===== src/rtl/regfile_scheduler.sv =====
// Write-port scheduler for the 32x32 register file: round-robin arbitration of two
// writeback sources onto the single write port, plus a RAW/WAW hazard scoreboard.
module regfile_scheduler (
    input  logic        clk,
    input  logic        rst_n,
    input  logic        iss_valid,
    input  logic [4:0]  iss_rs1,
    input  logic [4:0]  iss_rs2,
    input  logic [4:0]  iss_rd,
    output logic        iss_stall,
    input  logic        wb0_valid,
    input  logic [4:0]  wb0_rd,
    input  logic [31:0] wb0_data,
    input  logic        wb1_valid,
    input  logic [4:0]  wb1_rd,
    input  logic [31:0] wb1_data,
    output logic        wb0_ready,
    output logic        wb1_ready,
    output logic        rf_we,
    output logic [4:0]  rf_rd,
    output logic [31:0] rf_wd,
    output logic [31:0] pending
);

    logic [31:0] r_pending;
    logic        r_rr_ptr;
    logic        r_rf_we_p1;
    logic [4:0]  r_rf_rd_p1;
    logic [31:0] r_rf_wd_p1;

    logic        w_hazard;
    logic        w_reserve;
    logic        w_gnt0;
    logic        w_gnt1;
    logic        w_xfer;
    logic [4:0]  w_sel_rd;
    logic [31:0] w_sel_data;
    logic [31:0] w_pend_nxt;

    // x0 never blocks issue, so its operand slots are masked explicitly.
    assign w_hazard  = ((iss_rs1 != 5'd0) && r_pending[iss_rs1])
                     || ((iss_rs2 != 5'd0) && r_pending[iss_rs2])
                     || ((iss_rd  != 5'd0) && r_pending[iss_rd]);
    assign iss_stall = iss_valid && w_hazard;
    assign w_reserve = iss_valid && !w_hazard && (iss_rd != 5'd0);

    assign w_gnt0     = wb0_valid && (!wb1_valid || !r_rr_ptr);
    assign w_gnt1     = wb1_valid && (!wb0_valid ||  r_rr_ptr);
    assign w_xfer     = w_gnt0 || w_gnt1;
    assign w_sel_rd   = w_gnt1 ? wb1_rd   : wb0_rd;
    assign w_sel_data = w_gnt1 ? wb1_data : wb0_data;

    // Release of the committing register is applied first so a same-cycle reservation wins.
    always_comb begin
        w_pend_nxt = r_pending;
        if (r_rf_we_p1) begin
            w_pend_nxt[r_rf_rd_p1] = 1'b0;
        end
        if (w_reserve) begin
            w_pend_nxt[iss_rd] = 1'b1;
        end
        w_pend_nxt[0] = 1'b0;
    end

    always_ff @(posedge clk or negedge rst_n) begin
        if (!rst_n) begin
            r_pending <= 32'd0;
            r_rr_ptr  <= 1'b0;
        end else begin
            r_pending <= w_pend_nxt;
            if (w_xfer) begin
                r_rr_ptr <= w_gnt0;
            end
        end
    end

    // Commit stage: the regfile write happens one cycle after the handshake.
    always_ff @(posedge clk or negedge rst_n) begin
        if (!rst_n) begin
            r_rf_we_p1 <= 1'b0;
            r_rf_rd_p1 <= 5'd0;
            r_rf_wd_p1 <= 32'd0;
        end else if (w_xfer) begin
            r_rf_we_p1 <= (w_sel_rd != 5'd0);
            r_rf_rd_p1 <= w_sel_rd;
            r_rf_wd_p1 <= w_sel_data;
        end else begin
            r_rf_we_p1 <= 1'b0;
        end
    end

    assign wb0_ready = w_gnt0;
    assign wb1_ready = w_gnt1;
    assign rf_we     = r_rf_we_p1;
    assign rf_rd     = r_rf_rd_p1;
    assign rf_wd     = r_rf_wd_p1;
    assign pending   = r_pending;

endmodule


===== config.mk =====
export PLATFORM = asap7
export DESIGN_NAME = regfile_scheduler
export DESIGN_NICKNAME = d
export VERILOG_FILES = /design/src/rtl/regfile_scheduler.sv
export SDC_FILE = /design/constraint.sdc
export NUM_CORES = 1
export LEC_CHECK = 0
export ABC_AREA = 1
export BUFFER_PORTS_ARGS = -buffer_cell BUFx4_ASAP7_75t_R
export CAP_MARGIN = 20
export CORE_MARGIN = 2
export CORE_UTILIZATION = 30
export CORNER = WC
export CTS_CLUSTER_SIZE = 12
export DETAILED_ROUTE_END_ITERATION = 10
export HOLD_SLACK_MARGIN = 12.0
export PLACE_DENSITY_LB_ADDON = 0.05
export SLEW_MARGIN = 20
export SYNTH_ARGS = -nofsm -noshare
export SYNTH_HDL_FRONTEND = slang
export SYNTH_SLANG_ARGS = --single-unit

===== constraint.sdc =====
# times in ps, capacitances in fF
create_clock -name clk -period 930 [get_ports clk]
set_input_delay 279 -clock clk [delete_from_list [all_inputs] [get_ports clk]]
set_output_delay 279 -clock clk [all_outputs]
set_load 2 [all_outputs]

* Yosys cells after proc, flatten, opt, wreduce, memory -nomap -nowiden *
Cells that the tools add are included.

word-level totals
  output and inout port bits = 73
  register bits after elaboration = 70
  word-level logic and storage cells = 52

cells by class
  reductions and logical operators = 23
  $lt $le $gt $ge = 6
  muxes and demuxes = 15
  bitwise operators = 3

operators with widths
  cell                number
  $mux 32             3
  $and 32x32->32      1
  $not 32->32         1
  $or 32x32->32       1
  $lt 5x6->1 const B  4
  $reduce_bool 5->1   4
  $bmux 1 s5          3
  $demux 1 s5         2
  $ge 5x1->1 const B  2
  $logic_and 1x1->1   10
  $mux 1              6
  $logic_or 1x1->1    5
  $mux 5              1
  $logic_not 1->1     4

* Longest topological paths before layout *
Gate-level depths: netlist of the first run.

  word-level depth = 9
  gate-level depth with buffers = 12
  gate-level depth less buffers = 10

* Worst setup path before layout of the first run *
Ideal clock, no wire load.

  path type = input port to output port
  from = input port iss_rs2[0]
  to = output port iss_stall
  arrival = 527.0 ps
  path buffers = 2
  stages = 10
  data required time = 651.0 ps
  slack = 124.0 ps
  cell sequence = BUFx6f INVx3 BUFx6f NAND2x1 AOI21x1 NAND2x1 NAND2x1 AOI21x1 NOR3x2 AOI21x1

between the ends
  longest elaborated chain between the ends = 6

RTL lines
  item                          RTL line  source
  from (decl)                   8         input logic [4:0] iss_rs2,
  $bmux 1 s5                    42        || ((iss_rs2 != 5'd0) && r_pending[iss_rs2])
  $mux 1 (not written as such)  42
  $logic_and 1x1->1 (*)         42
  $logic_or 1x1->1 (*)          42
  $logic_or 1x1->1 (*)          43        || ((iss_rd != 5'd0) && r_pending[iss_rd]);
  $logic_and 1x1->1 (*)         44        assign iss_stall = iss_valid && w_hazard;
  to (decl)                     10        output logic iss_stall,

Mark *: on every way between the ends. The rest lies on a longest branch, timed or not. The select of a mux whose other input is x is not followed.

* Final worst setup path of the first run *
  from = input port iss_rd[0]
  to = output port iss_stall

between the ends
  longest elaborated chain between the ends = 5

RTL lines
  item                          RTL line  source
  from (decl)                   9         input logic [4:0] iss_rd,
  $bmux 1 s5                    43
  $mux 1 (not written as such)  43
  $logic_and 1x1->1 (*)         43
  $logic_or 1x1->1 (*)          43
  $logic_and 1x1->1 (*)         44

Marks and branches as above.

==> results of run 1 <==
-- routing by layer --
layer | share of wire [%] | up-vias | wire, um
M6 | 0 | 0 | 0
M5 | 4.7 | 0 | 115
M2 | 38 | 3691 | 926
M4 | 12 | 85 | 302
M1 | - | 2498 | -
M3 | 45 | 405 | 1097
M7 | 0 | - | 0
-- stage by stage --
stage,setup WS (ps),instances,hold WS [ps],utilization (%)
finish,32.30,972,93.40,37.42
global route,18.18,972,99.88,37.42
global placement,34.09,956,91.35,36.79
detailed placement,32.48,956,92.63,36.79
CTS,31.92,972,93.57,37.42
floorplan,124.0,734,87.38,-
-- area by class of cell --
| type | count | area [um2] | share of cell area [%] |
|---|---|---|---|
| multi-input cells | 416 | 41.19 | 41.66 |
| clock inverters | 5 | 0.3937 | 0.3982 |
| flip-flops and latches | 70 | 26.54 | 26.84 |
| inverters | 100 | 4.811 | 4.867 |
| clock buffers | 11 | 1.268 | 1.283 |
| well taps | 120 | 3.499 | 3.539 |
| tie cells | 71 | 3.106 | 3.141 |
| repair buffers | 179 | 18.06 | 18.27 |
-- worst register-to-register path, delay by kind of cell, from the launching register on --
| kind | cells | stage delay, ps |
|---|---|---|
| simple gates | 4 | 149 |
| compound gates | 4 | 119 |
| buf+inv | 2 | 117 |
| flops | 1 | 113 |
-- worst min path at each step --
| stage | from | to | slack (ps) | cells past startpoint |
|---|---|---|---|---|
| 5_1_grt | r_rr_ptr | r_rr_ptr | 100 | 1 |
| 4_1_cts | r_rr_ptr | r_rr_ptr | 94 | 1 |
| 3_3_place_gp | r_rr_ptr | r_rr_ptr | 91 | 1 |
| 6_report | r_rr_ptr | r_rr_ptr | 93 | 1 |
| 3_5_place_dp | r_rr_ptr | r_rr_ptr | 93 | 1 |
| 2_1_floorplan | r_rr_ptr | r_rr_ptr | 87 | 1 |
-- synth_stat cells (3+ instances only) --
library cell | count | area, um2
OR3x1 | 34 | 2.974
AO32x1 | 32 | 3.732
AOI21x1 | 47 | 5.482
NOR2x1 | 15 | 1.312
NAND2x1 | 65 | 5.686
AO21x1 | 112 | 9.798
INVx2 | 15 | 0.8748
BUFx12f | 6 | 1.575
BUFx2 | 56 | 4.082
OAI21x1 | 58 | 6.765
BUFx6f | 8 | 1.166
OA21x2 | 10 | 1.021
INVx1 | 81 | 3.543
AND3x1 | 27 | 2.362
NAND2x2 | 3 | 0.4374
AND2x2 | 9 | 0.7873
DFFASRHQNx1 | 70 | 26.54
-- power by group --
part	total [W]	internal (W)	switching, W
registers	0.000111	0.0000918	0.0000191
logic	0.000182	0.0000836	0.0000975
clock network	0.0000473	0.0000212	0.0000260
total	0.000340	0.000197	0.000143
-- flip-flops by register name, indices dropped and copies added (netlist names) --
name	flops
r_rr_ptr	1
rf_wd	32
pending	31
rf_rd	5
rf_we	1
-- layout by cell type, fill, tap and decap left out, types with 15 or more instances in the layout --
cell type / count
NOR2x1: 15
AO21x1: 112
AND3x1: 27
AO32x1: 32
OR3x1: 34
TIEHIx1: 70
AOI21x1: 47
INVx2: 15
DFFASRHQNx1: 70
BUFx4: 174
INVx1: 81
OAI21x1: 58
NAND2x1: 65
-- kinds of logic (layout without fill, tap and decap cells) --
kind of cell           Yosys count  after routing  synth area share, %
other                            2             71               0.1089
AO/OA/AOI/OAI                  259            259                33.36
AND/OR/NAND/NOR                157            157                17.92
buffers and inverters          177            295                15.57
flip-flops                      70             70                33.04
==> impl_metrics.yaml, run 1 <==
outcome:
  status: "completed"
worst_setup_path:
  worst_r2r_path_depth: 10
  arrival_ps: 619
  startpoint_type: "input pin"
  reg2reg_slack_ps: 425
  crit_buf_inv: 3
  r2r_end: "pending[17]"
  path_class: "input pin to primary output"
  critPathTopFamily: "buffers and inverters"
  critPathCaptureType: "primary output"
  required_ps: 651
  crit_fanout: 32
  critPathMaxStageDelay_ps: 49
  cp-startpoint: "iss_rd[0]"
  path_cells: "BUFx4, INVx5, NAND2x1, AOI21x1, OAI21x1, NAND2x1, NOR2x1, NAND2x2, NOR3x2, AOI21x1, BUFx4"
  critical_path_depth: 11
  cp-endpoint: "iss_stall"
  r2r_start: "pending[13]"
  crit_slowest_cell: "INVx5"
cts:
  numCtsBuffers: 9
  clk_pin_slew_ps: 35
  clock_sinks: 70
  post_cts_resize_count: 0
  cts_hold_buf: 0
  max-clock-path-buffers: 2
  cts_root_buf: "BUFx4"
  cts_tree: "built"
  clock_latency_ps: 93
  postCtsSetupBuffers: 0
  htreeDepth: 3
pwr:
  p_total_w: 0.0003402
  vdd_drop_max_mv: 1.249
  p_leak_nw: 941.0
  p_per_area_nw_per_um2: 3441
timing:
  period_share_pct: 96.53
  period_needed_ps: 897.7
  clock.fmax_mhz: 1114
  hold_viol_final: 0
  fin_worst_skew_ps: 7.131
  relSlewSlack_pct: 31.85
  finalSetupViolCount: 0
  max_slew.worst_pin.slew_ps: 218.1
  slew_viol_final: 0
  fin_tns_setup_ps: 0
  rsz0062_at_grt: "false"
drt:
  ant_nets: 0
  drtIter0Drc: 122
  wl_um: 2440
  wl_per_cell_um: 2.510
  routed_via_density: 6.871
  dr.pass1.iters: 4
  drc: 0
  vias: 6679
synthesis:
  synth_seq_cells: 70
  syn_area_um2: 80.32
  synthFlopType: "DFFASRHQNx1"
  syn-instance-count: 665
  yosys_warnings: 1
  syn_avg_cell_area_um2: 0.1208
  yosysSeqAreaShare_pct: 33.04
  synth.distinct_cells: 30
  synthArstFlopShare_pct: 100.0
global_routing:
  grt_pass1_vias: 6252
  grt-ovfl-total: 0
  grt_pass1_wl_um: 3634
  grt_use_total_pct: 6.986
  use_m3_pct: 13.06
  gr-usage-m4_pct: 4.020
  grt-busiest-layer: "M2"
  grt_max_degree: 51
  globalRoutem2Util_pct: 15.04
floorplan:
  fp.dieH_um: 20.36
  start_util_pct: 30.40
  ios: 167
  row_count: 60
  die_w_um: 20.36
  core_um2: 264.2
  die_area_um2: 414.6
placement:
  dpl_cell_area_um2: 97.20
  globalplace.congestion: 0.5630
  place_hpwl_um: 1952
  numPortBuffers: 165
cells_and_area:
  final_nets: 941
  num-fill-cells: 1386
  drive_above_1_share_pct: 28.05
  diodes: 0
  syn_to_final_growth_pct: 23.09
  finalInstanceArea_um2: 98.87
flow_run:
  maxCapViolations: 0
worst_hold_path:
  min_path_type: "flop to flop"
Power figures use the tool's default switching activity.
==> inputs of run 2 (changes only) <==
REMOVE_ABC_BUFFERS = 1   (was unset)
clock period = 960 ps   (was 930 ps; I/O delays follow)
==> impl_metrics.yaml, run 2 (same netlist as run 1, synthesis figures left out) <==
cts:
  max-clock-path-buffers: 2
  postCtsSetupBuffers: 0
  clk_pin_slew_ps: 35
  post_cts_resize_count: 0
  clock_sinks: 70
  cts_tree: "built"
  htreeDepth: 3
  numCtsBuffers: 9
  cts_hold_buf: 0
  clock_latency_ps: 96
  cts_root_buf: "BUFx4"
drt:
  wl_per_cell_um: 2.565
  drtIter0Drc: 81
  drc: 0
  ant_nets: 0
  wl_um: 2491
  dr.pass1.iters: 4
  vias: 6692
  routed_via_density: 6.892
worst_setup_path:
  required_ps: 672
  arrival_ps: 636
  critPathCaptureType: "primary output"
  crit_fanout: 17
  startpoint_type: "input pin"
  path_class: "input pin to primary output"
cells_and_area:
  final_cell_mix: "BUFx4, AO21x1, INVx1, DFFASRHQNx1, TIEHIx1"
  syn_to_final_growth_pct: 23.11
  final_common_cell: "BUFx4"
  finalInstanceArea_um2: 98.88
  final_nets: 941
  largest_reg_flops: 32
  final_core_util_pct: 37.43
  drive_above_1_share_pct: 28.08
  num-fill-cells: 1406
  diodes: 0
timing:
  period_share_pct: 96.22
  fin_tns_setup_ps: 0
  clock.fmax_mhz: 1083
  fin_worst_skew_ps: 8.497
  period_needed_ps: 923.7
  max_slew.worst_pin.slew_ps: 212.8
  finalSetupViolCount: 0
  slew_viol_final: 0
  relSlewSlack_pct: 33.49
  rsz0062_at_grt: "false"
  hold_viol_final: 0
floorplan:
  ios: 167
  row_count: 60
  core_um2: 264.2
  die_w_um: 20.36
  start_util_pct: 30.40
  die_area_um2: 414.6
  fp.dieH_um: 20.36
placement:
  numPortBuffers: 165
  place_hpwl_um: 1988
  globalplace.congestion: 0.5476
  dpl_cell_area_um2: 97.00
global_routing:
  grt_pass1_wl_um: 3772
  grt_pass1_vias: 6374
  grt_use_total_pct: 7.237
  grt-ovfl-total: 0
  grt_max_degree: 49
pwr:
  vdd_drop_max_mv: 1.333
  p_per_area_nw_per_um2: 3321
  p_leak_nw: 942.2
worst_hold_path:
  min_path_type: "flop to flop"
outcome:
  status: "completed"
flow_run:
  maxCapViolations: 0
## run 2: routing by layer
metal	vias up	routed length (um)	global-route usage (%)	part of all wire, %
M1	2497	-	-	-
M2	3693	946	15.64	38
M3	420	1108	13.41	44
M4	82	341	4.649	14
M5	0	95	1.968	3.8
M6	0	0	0	0
M7	-	0	0	0
## run 2: metrics by stage
stage          setup slack [ps]  total power (W)  cells  hold WS [ps]
4_1_cts                   36.61        0.0003323    969         93.80
3_3_place_gp              33.81        0.0002872    954         94.76
6_report                  36.28        0.0003284    971         92.13
2_1_floorplan             142.2        0.0002170    657         86.50
3_5_place_dp              36.83        0.0002881    954         94.12
5_1_grt                   13.87        0.0003449    971         97.06
## run 2: critical path, cell delays in order
cell,delay [ps]
BUFx4,53
INVx3,54
AND3x1,53
OAI21x1,17
NAND2x1,24
NOR2x1,25
NAND2x2,27
NOR3x2,27
AOI21x1,21
BUFx4,40
## run 2: power breakdown
| group | internal [W] | leakage [nW] | switching [W] |
|---|---|---|---|
| sequential | 0.0000889 | 170 | 0.0000183 |
| combinational | 0.0000809 | 747 | 0.0000949 |
| clock | 0.0000186 | 25.5 | 0.0000259 |
| total | 0.000188 | 942 | 0.000139 |
## run 2: layout make-up
class	count	area (um2)	share of cell area, %
Clock inverter	5	0.4082	0.4129
Sequential cell	70	26.54	26.84
Inverter	100	4.826	4.881
Multi-Input combinational cell	416	41.19	41.65
Clock buffer	10	1.123	1.135
Tie cell	71	3.106	3.141
Timing Repair Buffer	179	18.20	18.40
Tap cell	120	3.499	3.539
## run 2: path summary, 6_finish.rpt
path / start / endpoint / slack [ps] / cells past startpoint
setup / recovery: iss_rd[1] / iss_stall / 36 / 10
hold / removal: r_rr_ptr / r_rr_ptr / 92 / 1
setup reg to reg: pending[18] / pending[14] / 427 / 11
hold reg to reg: r_rr_ptr / r_rr_ptr / 92 / 1
max in group asynchronous: rst_n / pending[23] / 541 / 2
min in group asynchronous: rst_n / pending[30] / 209 / 1
